$ cat src/rtl/ctrl_pkg.sv
`default_nettype none
// ============================================================================
//  Module      : ctrl_pkg
//  Description : Shared definitions for the multicycle controller: opcode and
//                funct constants, the FSM state enum, datapath mux and
//                alu_op encodings, write-enable bit positions and the decode
//                record handed from ctrl_decode to the FSM.
//  Options     : MULTICYCLE_CTRL_MULTDIV_EN adds the MD_START/MD_WAIT states.
//  Revision    : 1.0 - initial release
// ============================================================================
package ctrl_pkg;

    // Primary opcodes (instruction bits 31:26)
    localparam logic [5:0] OP_RTYPE = 6'b000000;
    localparam logic [5:0] OP_J     = 6'b000010;
    localparam logic [5:0] OP_BEQ   = 6'b000100;
    localparam logic [5:0] OP_BNE   = 6'b000101;
    localparam logic [5:0] OP_ADDI  = 6'b001000;
    localparam logic [5:0] OP_LW    = 6'b100011;
    localparam logic [5:0] OP_SW    = 6'b101011;

    // R-type funct codes (instruction bits 5:0)
    localparam logic [5:0] FN_ADD  = 6'b100000;
    localparam logic [5:0] FN_SUB  = 6'b100010;
    localparam logic [5:0] FN_AND  = 6'b100100;
    localparam logic [5:0] FN_MULT = 6'b011000;
    localparam logic [5:0] FN_DIV  = 6'b011010;
    localparam logic [5:0] FN_MFHI = 6'b010000;
    localparam logic [5:0] FN_MFLO = 6'b010010;

    // Write-enable bit positions within wr_en
    localparam int WR_PC     = 6;
    localparam int WR_A      = 5;
    localparam int WR_B      = 4;
    localparam int WR_ALUOUT = 3;
    localparam int WR_MEM    = 2;
    localparam int WR_IR     = 1;
    localparam int WR_REG    = 0;

    // Memory address mux
    localparam logic [2:0] MA_PC     = 3'b000;
    localparam logic [2:0] MA_ALUOUT = 3'b001;

    // ALU operand A mux
    localparam logic [1:0] SA_PC = 2'b00;
    localparam logic [1:0] SA_A  = 2'b01;

    // ALU operand B mux
    localparam logic [2:0] SB_B       = 3'b000;
    localparam logic [2:0] SB_FOUR    = 3'b001;
    localparam logic [2:0] SB_IMM     = 3'b010;
    localparam logic [2:0] SB_IMM_SH2 = 3'b011;

    // ALU operation
    localparam logic [2:0] ALU_ADD = 3'b001;
    localparam logic [2:0] ALU_SUB = 3'b010;
    localparam logic [2:0] ALU_AND = 3'b011;

    // PC source mux
    localparam logic [1:0] PS_ALU    = 2'b00;
    localparam logic [1:0] PS_ALUOUT = 2'b01;
    localparam logic [1:0] PS_JUMP   = 2'b10;
    localparam logic [1:0] PS_EXC    = 2'b11;

    // Register destination mux
    localparam logic [1:0] RD_RT  = 2'b00;
    localparam logic [1:0] RD_RD  = 2'b01;
    localparam logic [1:0] RD_R29 = 2'b11;

    // Register write-data mux
    localparam logic [2:0] WD_ALUOUT = 3'b000;
    localparam logic [2:0] WD_MDR    = 3'b001;
    localparam logic [2:0] WD_C227   = 3'b011;
    localparam logic [2:0] WD_HI     = 3'b100;
    localparam logic [2:0] WD_LO     = 3'b101;

    typedef enum logic [4:0] {
        ST_RESET    = 5'd0,
        ST_FETCH    = 5'd1,
        ST_DECODE   = 5'd2,
        ST_EXEC_R   = 5'd3,
        ST_EXEC_I   = 5'd4,
        ST_MEM_ADDR = 5'd5,
        ST_MEM_RD   = 5'd6,
        ST_MEM_WB   = 5'd7,
        ST_MEM_WR   = 5'd8,
        ST_WB       = 5'd9,
        ST_BRANCH   = 5'd10,
        ST_JUMP     = 5'd11,
        ST_EXC      = 5'd12
`ifdef MULTICYCLE_CTRL_MULTDIV_EN
        ,
        ST_MD_START = 5'd13,
        ST_MD_WAIT  = 5'd14
`endif
    } state_t;

    // Per-instruction attributes captured at DECODE and used by later states
    typedef struct packed {
        logic [2:0] alu_op;   // EXEC_R operation
        logic       ovf_chk;  // overflow traps (add/sub/addi)
        logic       is_r;     // write rd instead of rt
        logic       is_sw;    // MEM_ADDR goes to MEM_WR
        logic       is_bne;   // branch on !zero
        logic       md_op;    // 0 mult, 1 div
        logic [2:0] wd_sel;   // WB write-data source
    } dec_info_t;

endpackage : ctrl_pkg
`default_nettype wire

$ cat src/rtl/ctrl_decode.sv
`default_nettype none
// ============================================================================
//  Module      : ctrl_decode
//  Description : Combinational instruction decoder. Maps opcode/funct to the
//                state DECODE dispatches to, a valid flag (0 -> exception),
//                and the attributes the later states need.
//  Ports       : i_opcode  instruction bits 31:26
//                i_funct   instruction bits 5:0
//                o_target  dispatch state (ST_EXC when invalid)
//                o_valid   instruction recognised
//                o_info    per-instruction attributes
//  Options     : MULTICYCLE_CTRL_MULTDIV_EN decodes mult/div/mfhi/mflo.
//  Revision    : 1.0 - initial release
// ============================================================================
module ctrl_decode
    import ctrl_pkg::*;
(
    input  logic [5:0] i_opcode,
    input  logic [5:0] i_funct,
    output state_t     o_target,
    output logic       o_valid,
    output dec_info_t  o_info
);

    always_comb begin
        o_target = ST_EXC;
        o_valid  = 1'b0;
        o_info   = '0;
        case (i_opcode)
            OP_RTYPE: begin
                o_info.is_r = 1'b1;
                case (i_funct)
                    FN_ADD: begin
                        o_target       = ST_EXEC_R;
                        o_valid        = 1'b1;
                        o_info.alu_op  = ALU_ADD;
                        o_info.ovf_chk = 1'b1;
                    end
                    FN_SUB: begin
                        o_target       = ST_EXEC_R;
                        o_valid        = 1'b1;
                        o_info.alu_op  = ALU_SUB;
                        o_info.ovf_chk = 1'b1;
                    end
                    FN_AND: begin
                        o_target      = ST_EXEC_R;
                        o_valid       = 1'b1;
                        o_info.alu_op = ALU_AND;
                    end
`ifdef MULTICYCLE_CTRL_MULTDIV_EN
                    FN_MULT, FN_DIV: begin
                        o_target     = ST_MD_START;
                        o_valid      = 1'b1;
                        o_info.md_op = (i_funct == FN_DIV);
                    end
                    // mfhi/mflo need no ALU work: straight to the register write
                    FN_MFHI: begin
                        o_target      = ST_WB;
                        o_valid       = 1'b1;
                        o_info.wd_sel = WD_HI;
                    end
                    FN_MFLO: begin
                        o_target      = ST_WB;
                        o_valid       = 1'b1;
                        o_info.wd_sel = WD_LO;
                    end
`endif
                    default: ;
                endcase
            end
            OP_ADDI: begin
                o_target       = ST_EXEC_I;
                o_valid        = 1'b1;
                o_info.alu_op  = ALU_ADD;
                o_info.ovf_chk = 1'b1;
            end
            OP_LW: begin
                o_target = ST_MEM_ADDR;
                o_valid  = 1'b1;
            end
            OP_SW: begin
                o_target     = ST_MEM_ADDR;
                o_valid      = 1'b1;
                o_info.is_sw = 1'b1;
            end
            OP_BEQ: begin
                o_target = ST_BRANCH;
                o_valid  = 1'b1;
            end
            OP_BNE: begin
                o_target      = ST_BRANCH;
                o_valid       = 1'b1;
                o_info.is_bne = 1'b1;
            end
            OP_J: begin
                o_target = ST_JUMP;
                o_valid  = 1'b1;
            end
            default: ;
        endcase
    end

endmodule : ctrl_decode
`default_nettype wire

$ cat src/rtl/multicycle_ctrl.sv
`default_nettype none
// ============================================================================
//  Module      : multicycle_ctrl
//  Description : Control FSM for a multicycle MIPS-style datapath. Sequences
//                fetch, decode, execute, memory and write-back, with a wait
//                counter stretching FETCH and MEM_RD over MEM_LAT cycles.
//  Parameters  : MEM_LAT  memory read latency in cycles (1..7)
//                CNT_W    wait counter width (2**CNT_W > MEM_LAT)
//  Ports       : clk, reset (async, active-low)
//                opcode/funct      instruction fields from IR
//                overflow/zero     ALU flags
//                md_done           mult/div unit finished
//                wr_en             {PC,A,B,ALUOut,Mem,IR,Reg}
//                mem_addr_sel, alu_src_a, alu_src_b, alu_op, pc_src,
//                reg_dst, wd_sel   datapath mux/ALU controls
//                md_start, md_op   mult/div start pulse and operation
//                epc_we            EPC write enable
//                state_o           current state (debug)
//  Options     : MULTICYCLE_CTRL_MULTDIV_EN enables mult/div/mfhi/mflo.
//  Revision    : 1.0 - initial release
// ============================================================================
module multicycle_ctrl
    import ctrl_pkg::*;
#(
    parameter int MEM_LAT = 3,
    parameter int CNT_W   = 3
) (
    input  logic       clk,
    input  logic       reset,
    input  logic [5:0] opcode,
    input  logic [5:0] funct,
    input  logic       overflow,
    input  logic       zero,
    input  logic       md_done,
    output logic [6:0] wr_en,
    output logic [2:0] mem_addr_sel,
    output logic [1:0] alu_src_a,
    output logic [2:0] alu_src_b,
    output logic [2:0] alu_op,
    output logic [1:0] pc_src,
    output logic [1:0] reg_dst,
    output logic [2:0] wd_sel,
    output logic       md_start,
    output logic       md_op,
    output logic       epc_we,
    output logic [4:0] state_o
);

    state_t            r_state;
    state_t            w_next;
    logic [CNT_W-1:0]  r_cnt;
    dec_info_t         r_info;
    state_t            w_target;
    logic              w_valid;
    dec_info_t         w_info;
    logic              w_cnt_last;

    ctrl_decode u_decode (
        .i_opcode (opcode),
        .i_funct  (funct),
        .o_target (w_target),
        .o_valid  (w_valid),
        .o_info   (w_info)
    );

    assign w_cnt_last = (r_cnt == CNT_W'(MEM_LAT - 1));
    assign state_o    = r_state;

    // Counter restarts at 0 whenever the state changes, so every multi-cycle
    // state sees a fresh count from its first cycle.
    always_ff @(posedge clk or negedge reset) begin
        if (!reset) begin
            r_state <= ST_RESET;
            r_cnt   <= '0;
            r_info  <= '0;
        end else begin
            r_state <= w_next;
            r_cnt   <= (w_next != r_state) ? '0 : r_cnt + 1'b1;
            if (r_state == ST_DECODE) begin
                r_info <= w_info;
            end
        end
    end

    always_comb begin
        w_next       = r_state;
        wr_en        = '0;
        mem_addr_sel = MA_PC;
        alu_src_a    = SA_PC;
        alu_src_b    = SB_B;
        alu_op       = '0;
        pc_src       = PS_ALU;
        reg_dst      = RD_RT;
        wd_sel       = WD_ALUOUT;
        md_start     = 1'b0;
        md_op        = 1'b0;
        epc_we       = 1'b0;
        // Outputs are gated by reset so they drop to 0 the moment reset
        // asserts, not at the next clock.
        if (reset) begin
            case (r_state)
                ST_RESET: begin
                    wr_en[WR_REG] = 1'b1;
                    reg_dst       = RD_R29;
                    wd_sel        = WD_C227;
                    w_next        = ST_FETCH;
                end
                ST_FETCH: begin
                    mem_addr_sel = MA_PC;
                    alu_src_a    = SA_PC;
                    alu_src_b    = SB_FOUR;
                    alu_op       = ALU_ADD;
                    if (w_cnt_last) begin
                        wr_en[WR_PC] = 1'b1;
                        wr_en[WR_IR] = 1'b1;
                        pc_src       = PS_ALU;
                        w_next       = ST_DECODE;
                    end
                end
                ST_DECODE: begin
                    wr_en[WR_A]      = 1'b1;
                    wr_en[WR_B]      = 1'b1;
                    wr_en[WR_ALUOUT] = 1'b1;
                    alu_src_a        = SA_PC;
                    alu_src_b        = SB_IMM_SH2;
                    alu_op           = ALU_ADD;
                    w_next           = w_valid ? w_target : ST_EXC;
                end
                ST_EXEC_R, ST_EXEC_I: begin
                    wr_en[WR_ALUOUT] = 1'b1;
                    alu_src_a        = SA_A;
                    alu_src_b        = (r_state == ST_EXEC_R) ? SB_B : SB_IMM;
                    alu_op           = (r_state == ST_EXEC_R) ? r_info.alu_op : ALU_ADD;
                    w_next           = (r_info.ovf_chk && overflow) ? ST_EXC : ST_WB;
                end
                ST_MEM_ADDR: begin
                    wr_en[WR_ALUOUT] = 1'b1;
                    alu_src_a        = SA_A;
                    alu_src_b        = SB_IMM;
                    alu_op           = ALU_ADD;
                    w_next           = r_info.is_sw ? ST_MEM_WR : ST_MEM_RD;
                end
                ST_MEM_RD: begin
                    mem_addr_sel = MA_ALUOUT;
                    if (w_cnt_last) begin
                        w_next = ST_MEM_WB;
                    end
                end
                ST_MEM_WB: begin
                    wr_en[WR_REG] = 1'b1;
                    wd_sel        = WD_MDR;
                    reg_dst       = RD_RT;
                    w_next        = ST_FETCH;
                end
                ST_MEM_WR: begin
                    wr_en[WR_MEM] = 1'b1;
                    mem_addr_sel  = MA_ALUOUT;
                    w_next        = ST_FETCH;
                end
                ST_WB: begin
                    wr_en[WR_REG] = 1'b1;
                    wd_sel        = r_info.wd_sel;
                    reg_dst       = r_info.is_r ? RD_RD : RD_RT;
                    w_next        = ST_FETCH;
                end
                ST_BRANCH: begin
                    alu_src_a    = SA_A;
                    alu_src_b    = SB_B;
                    alu_op       = ALU_SUB;
                    pc_src       = PS_ALUOUT;
                    wr_en[WR_PC] = r_info.is_bne ? !zero : zero;
                    w_next       = ST_FETCH;
                end
                ST_JUMP: begin
                    wr_en[WR_PC] = 1'b1;
                    pc_src       = PS_JUMP;
                    w_next       = ST_FETCH;
                end
                ST_EXC: begin
                    epc_we       = 1'b1;
                    wr_en[WR_PC] = 1'b1;
                    pc_src       = PS_EXC;
                    w_next       = ST_FETCH;
                end
`ifdef MULTICYCLE_CTRL_MULTDIV_EN
                ST_MD_START: begin
                    md_start = 1'b1;
                    md_op    = r_info.md_op;
                    w_next   = ST_MD_WAIT;
                end
                ST_MD_WAIT: begin
                    if (md_done) begin
                        w_next = ST_FETCH;
                    end
                end
`endif
                default: w_next = ST_RESET;
            endcase
        end
    end

`ifndef MULTICYCLE_CTRL_MULTDIV_EN
    // Mult/div support is compiled out; these inputs have no consumer.
    logic w_unused_md;
    assign w_unused_md = md_done ^ r_info.md_op;
`endif

endmodule : multicycle_ctrl
`default_nettype wire
$ cat config.mk
export PLATFORM = ihp-sg13g2
export DESIGN_NAME = multicycle_ctrl
export DESIGN_NICKNAME = d
export VERILOG_FILES = /design/src/rtl/ctrl_pkg.sv /design/src/rtl/ctrl_decode.sv /design/src/rtl/multicycle_ctrl.sv
export SDC_FILE = /design/constraint.sdc
export NUM_CORES = 1
export LEC_CHECK = 0
export BUFFER_PORTS_ARGS = -buffer_cell sg13g2_buf_2
export CELL_PAD_IN_SITES_DETAIL_PLACEMENT = 1
export CELL_PAD_IN_SITES_GLOBAL_PLACEMENT = 2
export CORE_AREA = 20 20 121 94
export CTS_BUF_LIST = sg13g2_buf_2
export CTS_CLUSTER_SIZE = 8
export DETAILED_ROUTE_END_ITERATION = 10
export DIE_AREA = 0 0 141 114
export GPL_ROUTABILITY_DRIVEN = 0
export HOLD_SLACK_MARGIN = 0.03
export PLACE_DENSITY = 0.86
export SLEW_MARGIN = 20
export SYNTH_ARGS = -nofsm -noshare
export SYNTH_HDL_FRONTEND = slang
export SYNTH_SLANG_ARGS = --single-unit
$ cat constraint.sdc
create_clock -name clk -period 2.75 [get_ports clk]
set_clock_uncertainty 0.05 [all_clocks]
set_input_delay 0.6875 -clock clk [delete_from_list [all_inputs] [get_ports clk]]
set_output_delay 0.6875 -clock clk [all_outputs]
set_load 0.05 [all_outputs]
After elaboration in Yosys (flattened, before gate mapping) --
Cells that the tools add are included. W data, S select, Z words.
Storage, ports and cells: flip-flop bits (word level) 15, latch bits 0, memory bits (writable) 0, ROM bits 0, bits of input ports 17, output and inout port bits 33, logic and storage cells 94, memories kept 0
Cells by class: add/subtract/negate cells 1, multiply operators 0, divide/modulo/power cells 0, order comparisons 0, equality and inequality tests 23, shift operators 0, muxes and demuxes 46, bitwise gates (word level) 0, reduce and logical (&&, ||, !) cells 17
Operator list (count):
- $eq A6 B6 Y1 const B | 5
- $pmux W5 S6 | 1
- $eq A5 B4 Y1 const B | 5
- $pmux W5 S5 | 1
- $eq A5 B3 Y1 const B | 4
- $mux W5 | 4
- $mux W1 | 18
- $eq A6 B3 Y1 const B | 2
- $mux W2 | 6
- $mux W3 | 4
- $pmux W2 S3 | 2
- $reduce_or A2 Y1 | 6
- $eq A5 B2 Y1 const B | 2
- $pmux W3 S3 | 1
- $reduce_or A3 Y1 | 3
- $mux W4 | 2
- $pmux W2 S2 | 2
- $pmux W2 S4 | 1
- $reduce_or A4 Y1 | 2
- $mux W7 | 1
- $reduce_or A7 Y1 | 1
- $eq A6 B2 Y1 const B | 1
- $eq A6 B4 Y1 const B | 1
- $logic_not A6 Y1 | 1
- other kinds (11) | 11

Longest topological paths before layout --
Gate-level depths: netlist of the first run.
depth in word-level cells 9, depth in mapped cells 7, depth with buffers taken out 6

By module --
Synthesis of the first run repeated with hierarchy kept, for this count alone.
Unflattened totals: cell total of the unflattened synthesis 217, area total of the unflattened synthesis 2823.1 sq um
By module, submodules not included:
- multicycle_ctrl | times used 1, cells an instance 168, area each 2393.1 sq um, seq. area each 881.8 sq um
- ctrl_decode | times used 1, cells an instance 49, area each 430.0 sq um, seq. area each 0.0 sq um

Worst setup path after synthesis of the first run --
No wires, ideal clock.
kind input -> output, start input port reset, end output port wd_sel[1], arrival 1.934 ns, data required time 2.013 ns, setup slack 0.078 ns, cell stages on the path 4, path buffers 2, cells stage by stage nand2b_1 -> buf_1 -> nor4_1 -> buf_1
On the way: longest elaborated chain between the ends 1
RTL lines:
- start, declared | RTL line multicycle_ctrl.sv:29 | input logic reset,
- $mux W2 | RTL line multicycle_ctrl.sv:100 | if (reset) begin
- end, declared | RTL line multicycle_ctrl.sv:42 | output logic [2:0] wd_sel,
Every way passes these cells.

Worst setup path after layout of the first run --
Same ends and word-level chain as after synthesis.

==> results.sh, run 1 <==
export IMPL_max_slew_margin_rel=0.883
export IMPL_setup_violations_final=0
export IMPL_swShare=0.431
export IMPL_drc=0
export IMPL_initial_core_util=0.337
export IMPL_stdcell_count=232
export IMPL_antenna_found_initial=0
export IMPL_yosys_warnings=1
export IMPL_ys_seq_area_frac=0.297
export IMPL_io_pins=50
export IMPL_p_clk_frac=0.074
export IMPL_dieArea_sq_um=16100
export IMPL_grt_start_max_net_pins=9
export IMPL_path_clk_slew_ns=0.08
export IMPL_p_total_mw=0.886
export IMPL_dp_cells=229
export IMPL_startpoint_type="input pin"
export IMPL_period_share=0.803
export IMPL_synth_main_ff_cell="dfrbpq_1"
export IMPL_grt_pass1_vias=1502
export IMPL_status="finished clean"
export IMPL_grt_total_usage=0.0507
export IMPL_cts_tree="built"
export IMPL_path_class="input pin to output port"
export IMPL_cts_setup_buffers=0
export IMPL_worst_pin_slew_ns=0.292
export IMPL_rsz0062_at_grt="false"
export IMPL_pwr_share_comb=0.517
export IMPL_drv_fanout=0
export IMPL_report_final_slew_viol_count=0
export IMPL_nets=251
export IMPL_post_route_min_period_ns=2.21
export IMPL_synth_avg_cell_area_sq_um=12.3
export IMPL_vias_per_cell=5.81
export IMPL_hold_violations=0
export IMPL_seqPwrFrac=0.409
export IMPL_drive_above_1_share=0.198
export IMPL_path_max_fanout=8
export IMPL_netlist_area_sq_um=2310
export IMPL_routedWlPerCell_microns=24.7
export IMPL_core_area_sq_um=6860
export IMPL_cp_end_kind="output port"
export IMPL_die_y_microns=114
export IMPL_io_buffers=40
export IMPL_chipWidth_microns=141
export IMPL_holdBufCountCts=0
export IMPL_htreeDepth=1
export IMPL_n_tap_cell=0
export IMPL_cts_buffer_depth=2
export IMPL_grt_ovfl_total=0
export IMPL_drtIter0Drc=51
export IMPL_power_density_nw_per_um2=331
export IMPL_cts_root_buf="buf_2"
export IMPL_hold_class="register to register"
export IMPL_cts_resized=0
export IMPL_worst_hold_slack_ns=0.263
export IMPL_drt_total_wl_microns=5730
export IMPL_cts_sinks=14
export IMPL_grt_pass1_wl_microns=9260
export IMPL_synth_cells=188
export IMPL_vias=1348
export IMPL_hpwl_microns=4840
export IMPL_ant_nets=0
export IMPL_ir_drop_mv=2.35
export IMPL_cts_buffers=3
export IMPL_final_setup_tns_ns=0
export IMPL_diodes=0
export IMPL_first_pass_iters=4
export IMPL_cp_required_ns=2.01
export IMPL_rows=18
export IMPL_fmax_mhz=453
export IMPL_cp_arrival_ns=1.47
export IMPL_clock_latency_ns=0.19
export IMPL_syn2layout_area_growth_pct=15.9
export IMPL_yosys_register_bits=14
export IMPL_synth_cell_type_count=31
export IMPL_internal_power_mw=0.504
export IMPL_maxCapViolations=0
export IMPL_p_leak_nw=247
export IMPL_p_sw_mw=0.382
-- flip-flops by register name, summed over array words and instances, names as in the netlist --
register  count
r_cnt         3
r_info        6
state_o       5
-- layout by cell type (no fill, tap or decap), types with 5 or more instances in the layout --
cell type / n
a21oi_1: 13
buf_1: 13
nor4_1: 7
nand3_1: 5
nor2_1: 23
nand2b_1: 5
inv_1: 12
a221oi_1: 6
nand2_1: 11
and2_1: 5
buf_2: 43
tielo: 8
o21ai_1: 21
nor3_1: 7
dfrbpq_1: 14
nor2b_1: 9
-- power groups by stage --
stage          Sequential, mW  Combinational (mW)  Clock, mW
2_1_floorplan           0.385               0.333          0
4_1_cts                 0.363               0.463     0.0666
3_5_place_dp            0.371               0.460          0
6_report                0.362               0.458     0.0660
5_1_grt                 0.368               0.502     0.0732
3_3_place_gp            0.369               0.462          0
-- per-stage QoR --
stage	instance area [sq um]	util	setup WS [ns]
detailed placement	2650	0.386	0.525
finish	2670	0.390	0.541
floorplan	2360	-	0.0782
CTS	2670	0.390	0.520
global placement	2650	0.386	0.522
global route	2670	0.390	0.400
-- Yosys cell counts (3+ instances only) --
| library cell | count | share of area |
|---|---|---|
| a21o_1 | 4 | 0.022 |
| a21oi_1 | 13 | 0.051 |
| a221oi_1 | 6 | 0.038 |
| and2_1 | 5 | 0.020 |
| buf_1 | 16 | 0.050 |
| dfrbpq_1 | 14 | 0.30 |
| inv_1 | 12 | 0.028 |
| nand2_1 | 11 | 0.035 |
| nand2b_1 | 5 | 0.020 |
| nand3_1 | 5 | 0.020 |
| nand4_1 | 4 | 0.019 |
| nor2_1 | 23 | 0.072 |
| nor2b_1 | 9 | 0.035 |
| nor3_1 | 7 | 0.028 |
| nor4_1 | 7 | 0.033 |
| o21ai_1 | 21 | 0.083 |
| or2_1 | 4 | 0.016 |
| or3_1 | 4 | 0.022 |
| xor2_1 | 3 | 0.019 |
-- worst max-delay path: stages --
cell,delay [ns]
buf_2,0.10
nand2b_1,0.11
buf_1,0.16
nor4_1,0.20
buf_2,0.20
-- area by class of cell --
class	instances	area, sq um
clock buffers	3	27.2
fillers	536	4180
inverters	12	65.3
flip-flops and latches	14	686
tie cells	8	58.1
repair buffers	53	457
multi-input cells	142	1380
-- cells by family after synthesis --
logic type	after synthesis	share of synthesized area
buf+inv	31	0.101
flops	14	0.297
compound gates	45	0.198
other cells	1	0.00314
mux	2	0.0157
simple gates	91	0.359
xor+xnor	4	0.0252
-- worst paths after layout --
| check | from | depth (start not counted) | endpoint | slack, ns |
|---|---|---|---|---|
| setup / recovery | reset | 5 | wd_sel[1] | 0.54 |
| hold / removal | r_info[7]$_DFFE_PN0P_ | 2 | r_info[7]$_DFFE_PN0P_ | 0.26 |
| setup reg to reg | state_o[2]$_DFF_PN0_ | 8 | r_cnt[0]$_DFF_PN0_ | 1.04 |
| hold reg to reg | r_info[7]$_DFFE_PN0P_ | 2 | r_info[7]$_DFFE_PN0P_ | 0.26 |
| min in group asynchronous | reset | 1 | state_o[4]$_DFF_PN0_ | 0.66 |
| max in group asynchronous | reset | 4 | r_info[7]$_DFFE_PN0P_ | 1.31 |
-- metal layers --
layer | wire (microns) | vias to the layer above | track usage
Metal3 | 2710 | 7 | 0.0869
Metal5 | 0 | - | 0
Metal2 | 2970 | 607 | 0.120
Metal1 | - | 734 | -
Metal4 | 47 | 0 | 0
No activity file was read; power rests on OpenSTA's default activity.
==> run 2: changes to the inputs <==
Settings changed: ABC_AREA set to 1, CORE_AREA 20 20 121 94 to 20 20 126 98, DIE_AREA 0 0 141 114 to 0 0 146 118, PLACE_DENSITY 0.86 to 0.78.
Clock period 2.75 ns to 2.1 ns, I/O delays scaled along.
==> run 2 against run 1 <==
Effect of this change: synthesized cell count grew 3.2%; clock power grew 34%; critical path depth grew 5; register-to-register slack lost 0.56 ns; utilization shrank 4.4 points; non-clock buffer count shrank 6; sequential power grew 38%; first-iteration DRC count shrank 3.9%; final cell count grew 2.6%; sequential share of layout area grew 0.65 points; highest routed layer unchanged.
==> results.sh, run 2 <==
export IMPL_p_leak_nw=292
export IMPL_ys_seq_area_frac=0.307
export IMPL_final_setup_tns_ns=0
export IMPL_report_final_slew_viol_count=0
export IMPL_path_max_fanout=5
export IMPL_rsz0062_at_grt="false"
export IMPL_status="finished clean"
export IMPL_antenna_found_initial=0
export IMPL_vias_per_cell=5.33
export IMPL_rows=19
export IMPL_hold_class="register to register"
export IMPL_nets=257
export IMPL_largest_register_ffs=6
export IMPL_drv_fanout=0
export IMPL_post_route_min_period_ns=1.92
export IMPL_cts_setup_buffers=0
export IMPL_period_share=0.916
export IMPL_cts_buffer_depth=2
export IMPL_yosysTopAreaCellShare=0.307
export IMPL_cp_required_ns=1.52
export IMPL_hold_violations=0
export IMPL_cp_arrival_ns=1.35
export IMPL_grt_total_usage=0.0453
export IMPL_top_register="r_info"
export IMPL_cts_tree="built"
export IMPL_synth_area_leaders="dfrbpq_1, nand2_1, nor2_1"
export IMPL_grt_start_max_net_pins=9
export IMPL_core_area_sq_um=7580
export IMPL_drc=0
export IMPL_placed_area_sq_um=2590
export IMPL_routedWlPerCell_microns=23.9
export IMPL_grt_pass1_wl_microns=8960
export IMPL_chipWidth_microns=146
export IMPL_worst_hold_slack_ns=0.266
export IMPL_worst_pin_slew_ns=0.233
export IMPL_synth_cell_type_count=27
export IMPL_vias=1268
export IMPL_max_stage_delay_ns=0.26
export IMPL_synth_main_ff_cell="dfrbpq_1"
export IMPL_cts_root_buf="buf_2"
export IMPL_ant_nets=0
export IMPL_ir_drop_mv=3.88
export IMPL_initial_core_util=0.294
export IMPL_io_pins=50
export IMPL_die_y_microns=118
export IMPL_htreeDepth=1
export IMPL_dieArea_sq_um=17200
export IMPL_first_pass_iters=3
export IMPL_max_slew_margin_rel=0.907
export IMPL_grt_ovfl_total=0
export IMPL_netlist_top_cells_count="nand2_1, inv_1, nor2_1"
export IMPL_stdcell_count=238
export IMPL_filler_cell_count=621
export IMPL_cts_buffers=3
export IMPL_design_area_sq_um=2620
export IMPL_grt_pass1_vias=1430
export IMPL_fmax_mhz=520
export IMPL_most_common_layout_cells="buf_2, nand2_1, inv_1, nor2_1"
export IMPL_startpoint_type="register"
export IMPL_power_density_nw_per_um2=446
export IMPL_n_tap_cell=0
export IMPL_hpwl_microns=4880
export IMPL_maxCapViolations=0
export IMPL_synth_cells=194
export IMPL_netlist_area_sq_um=2230
export IMPL_path_clk_slew_ns=0.09
export IMPL_yosys_cell_count_top_type="nand2_1"
export IMPL_cp_end_kind="output port"
export IMPL_slowest_stage="dfrbpq_1"
export IMPL_drt_total_wl_microns=5690
export IMPL_yosys_register_bits=14
export IMPL_syn2layout_area_growth_pct=17.4
export IMPL_drive_above_1_share=0.282
export IMPL_dp_cells=235
export IMPL_holdBufCountCts=0
export IMPL_setup_violations_final=0
export IMPL_cp_cell_sequence="inv_2 > nand2_2 > nor2_2 > nand2_2 > nor2_1 > nand2_1 > inv_1 > nor2_1 > o21ai_1 > buf_2"
export IMPL_io_buffers=40
export IMPL_path_class="register to output port"
export IMPL_cts_sinks=14
export IMPL_utilization=0.346
export IMPL_clock_latency_ns=0.18
export IMPL_yosys_warnings=1
export IMPL_drtIter0Drc=49
export IMPL_diodes=0
export IMPL_synth_top_cell_by_area="dfrbpq_1"
export IMPL_final_common_cell="buf_2"
export IMPL_synth_avg_cell_area_sq_um=11.5
## run 2: cell types whose count changed in the layout (fill, tap and decap cells not counted), sizes merged, moves of 4 or more
| cell | change |
|---|---|
| nor4 | -7 |
| or2 | -4 |
| nand2 | +32 |
| or3 | -4 |
| nor2 | +6 |
| a221oi | -5 |
| nand4 | -4 |
| and2 | -5 |
| o21ai | -11 |
| buf | -6 |
| inv | +14 |
| nand3 | +7 |
## run 2: report_power, final
| part | switching [mW] | internal (mW) | total (mW) |
|---|---|---|---|
| Clock | 0.0589 | 0.0290 | 0.0882 |
| Combinational | 0.395 | 0.187 | 0.582 |
| Sequential | 0.0473 | 0.451 | 0.498 |
| Total | 0.501 | 0.667 | 1.17 |
## run 2: metal layers
metal / vias up / GRT usage / routed length [microns]
Metal4: 0 / 0 / 3
Metal1: 693 / - / -
Metal3: 2 / 0.0772 / 2750
Metal2: 573 / 0.108 / 2940
Metal5: - / 0 / 0
## run 2: kinds of logic (layout without fill, tap and decap cells)
group,Yosys count,after routing,share of synthesized area
AOI/OAI and AO/OA,28,28,0.126
xor gates and xnor gates,3,3,0.0195
buffers and inverters,39,76,0.122
DFF,14,14,0.307
other,1,8,0.00325
and+or+nand+nor,109,109,0.422
## run 2: path summary, 6_finish.rpt
path | startpoint | endpoint | slack, ns | depth (start not counted)
max in group asynchronous | reset | r_cnt[1]$_DFF_PN0_ | 0.79 | 4
worst min register to register | r_info[6]$_DFFE_PN0P_ | r_info[6]$_DFFE_PN0P_ | 0.27 | 2
worst max-delay path | state_o[4]$_DFF_PN0_ | wr_en[6] | 0.18 | 10
min in group asynchronous | reset | state_o[4]$_DFF_PN0_ | 0.70 | 2
worst min-delay path | r_info[6]$_DFFE_PN0P_ | r_info[6]$_DFFE_PN0P_ | 0.27 | 2
worst max register to register | state_o[1]$_DFF_PN0_ | r_cnt[1]$_DFF_PN0_ | 0.48 | 10
## run 2: critical path, delay by kind of cell (launching register included)
kind            cells  cell delay (ns)
simple gates        6             0.58
buf+inv             3             0.29
flops               1             0.26
compound gates      1             0.04
## run 2: what timing repair did
| action | CTS | global route |
|---|---|---|
| resized for setup | 0 | 3 |
| endpoints found under the hold margin | 0 | 0 |
| endpoints found under the setup margin | 0 | 1 |
## run 2: through the flow
step	setup WS, ns	total power, mW
6_report	0.177	1.17
4_1_cts	0.0687	1.17
3_3_place_gp	0.256	1.09
3_5_place_dp	0.272	1.09
5_1_grt	0.0209	1.24
2_1_floorplan	0.0218	0.938
## run 2: final cells by class
cell class,count,area [sq um],area share
clock buffers,3,27.2,0.0104
inverters,26,154,0.0588
multi-input cells,140,1280,0.488
flip-flops and latches,14,689,0.263
tie cells,8,58.1,0.0221
repair buffers,47,414,0.158
==> run 3: changes to the inputs <==
Settings changed: CORE_AREA 20 20 126 98 to 20 20 133 103, DIE_AREA 0 0 146 118 to 0 0 153 123, PLACE_DENSITY 0.78 to 0.8, SYNTH_HIERARCHICAL set to 1.
==> run 3 against run 2 <==
Effect of this change: sequential share of layout area grew 0.91 points; final cell count grew 22%; first-iteration DRC count shrank 10%; utilization grew 1.6 points; maximum frequency grew 1.8%; die area grew 9.2%; register-to-register slack gained 0.07 ns; wire length grew 16%; count of clock-buffer cells in the layout grew 2; synthesized area grew 24%; via count grew 20%; power grew 44%; largest power group unchanged.
==> results.sh, run 3 <==
export IMPL_status="finished clean"
export IMPL_io_buffers=42
export IMPL_n_tap_cell=0
export IMPL_drt_total_wl_microns=6580
export IMPL_post_route_min_period_ns=1.89
export IMPL_hold_class="register to register"
export IMPL_dieArea_sq_um=18800
export IMPL_most_common_layout_cells="buf_2, nand2_1, inv_1"
export IMPL_cts_buffers=5
export IMPL_nets=307
export IMPL_cp_required_ns=1.52
export IMPL_cts_root_buf="buf_2"
export IMPL_cts_buffer_depth=2
export IMPL_reg2reg_slack_ns=0.55
export IMPL_synth_cells=236
export IMPL_clock_latency_ns=0.21
export IMPL_placed_area_sq_um=3180
export IMPL_drive_above_1_share=0.283
export IMPL_cts_tree="built"
export IMPL_vias_per_cell=5.26
export IMPL_netlist_area_sq_um=2780
export IMPL_utilization=0.362
export IMPL_antenna_found_initial=0
export IMPL_chipWidth_microns=153
export IMPL_filler_cell_count=717
export IMPL_drtIter0Drc=44
export IMPL_power_density_nw_per_um2=520
export IMPL_path_max_fanout=6
export IMPL_fmax_mhz=529
export IMPL_grt_start_max_net_pins=9
export IMPL_holdBufCountCts=0
export IMPL_routedWlPerCell_microns=22.7
export IMPL_path_clk_slew_ns=0.06
export IMPL_core_area_sq_um=8950
export IMPL_worst_hold_slack_ns=0.264
export IMPL_diodes=0
export IMPL_hold_violations=0
export IMPL_drc=0
export IMPL_cp_arrival_ns=1.31
export IMPL_drv_fanout=0
export IMPL_die_y_microns=123
export IMPL_yosys_warnings=4
export IMPL_grt_pass1_vias=1800
export IMPL_worst_pin_slew_ns=0.237
export IMPL_io_pins=50
export IMPL_wl_metal4_microns=8
export IMPL_setup_violations_final=0
export IMPL_ant_nets=0
export IMPL_syn2layout_area_growth_pct=16.6
export IMPL_design_area_sq_um=3240
export IMPL_startpoint_type="register"
export IMPL_cts_sinks=18
export IMPL_cp_end_kind="output port"
export IMPL_final_common_cell="buf_2"
export IMPL_path_class="register to output port"
export IMPL_vias=1524
export IMPL_cts_setup_buffers=0
export IMPL_initial_core_util=0.310
export IMPL_grt_pass1_wl_microns=10600
export IMPL_rsz0062_at_grt="false"
export IMPL_wl_metal2_microns=3010
export IMPL_max_slew_margin_rel=0.906
export IMPL_rows=21
export IMPL_grt_ovfl_total=0
export IMPL_hpwl_microns=5660
export IMPL_wl_metal3_microns=3560
export IMPL_grt_total_usage=0.0490
export IMPL_report_final_slew_viol_count=0
export IMPL_largest_register_ffs=10
export IMPL_htreeDepth=2
export IMPL_top_register="r_info"
export IMPL_p_leak_nw=338
export IMPL_cts_resized=0
export IMPL_period_share=0.900
export IMPL_synth_avg_cell_area_sq_um=11.8
export IMPL_ir_drop_mv=8.15
export IMPL_maxCapViolations=0
export IMPL_first_pass_iters=4
run 3: cell type report:
class                           instances  area (sq um)  share of cell area
Multi-Input combinational cell        164          1540               0.475
Sequential cell                        18           882               0.272
Timing Repair Buffer                   55           475               0.147
Inverter                               35           209              0.0644
Tie cell                               11          79.8              0.0246
Clock buffer                            5          45.4              0.0140
Clock inverter                          2          10.9             0.00336
run 3: worst max-delay path, stage by stage, from the launching register on:
cell	delay, ns
dfrbpq_1	0.27
inv_2	0.08
nor3_2	0.20
nand2_1	0.09
nand2_1	0.05
inv_1	0.04
nand2_1	0.05
nand2_1	0.08
a21oi_1	0.08
buf_2	0.16
run 3: per-layer routing:
layer   part of all wire  global-route usage  vias up
Metal1                 -                   -      841
Metal2              0.46              0.0993      679
Metal3              0.54              0.0962        4
Metal4            0.0012                   0        0
Metal5                 0                   0        -
run 3: metrics by stage:
stage	setup slack, ns	TNS [ns]	std cells	power, mW
floorplan	-0.0195	-0.0466	245	1.35
CTS	0.190	0	290	1.70
detailed placement	0.107	0	283	1.56
global placement	0.114	0	283	1.56
global route	0.0540	0	290	1.79
finish	0.211	0	290	1.68
run 3: worst paths after layout:
path	to	from	cells past startpoint
min	r_info[0]$_DFFE_PN0P_	r_info[0]$_DFFE_PN0P_	2
max	wd_sel[0]	state_o[2]$_DFF_PN0_	9
min reg2reg	r_info[0]$_DFFE_PN0P_	r_info[0]$_DFFE_PN0P_	2
max in group asynchronous	r_cnt[0]$_DFF_PN0_	reset	3
max reg2reg	r_cnt[1]$_DFF_PN0_	state_o[1]$_DFF_PN0_	12
min in group asynchronous	r_info[2]$_DFFE_PN0P_	reset	2
run 3: where the power goes:
group	internal [mW]	switching [mW]
sequential	0.633	0.0591
clock	0.0504	0.0870
combinational	0.296	0.558
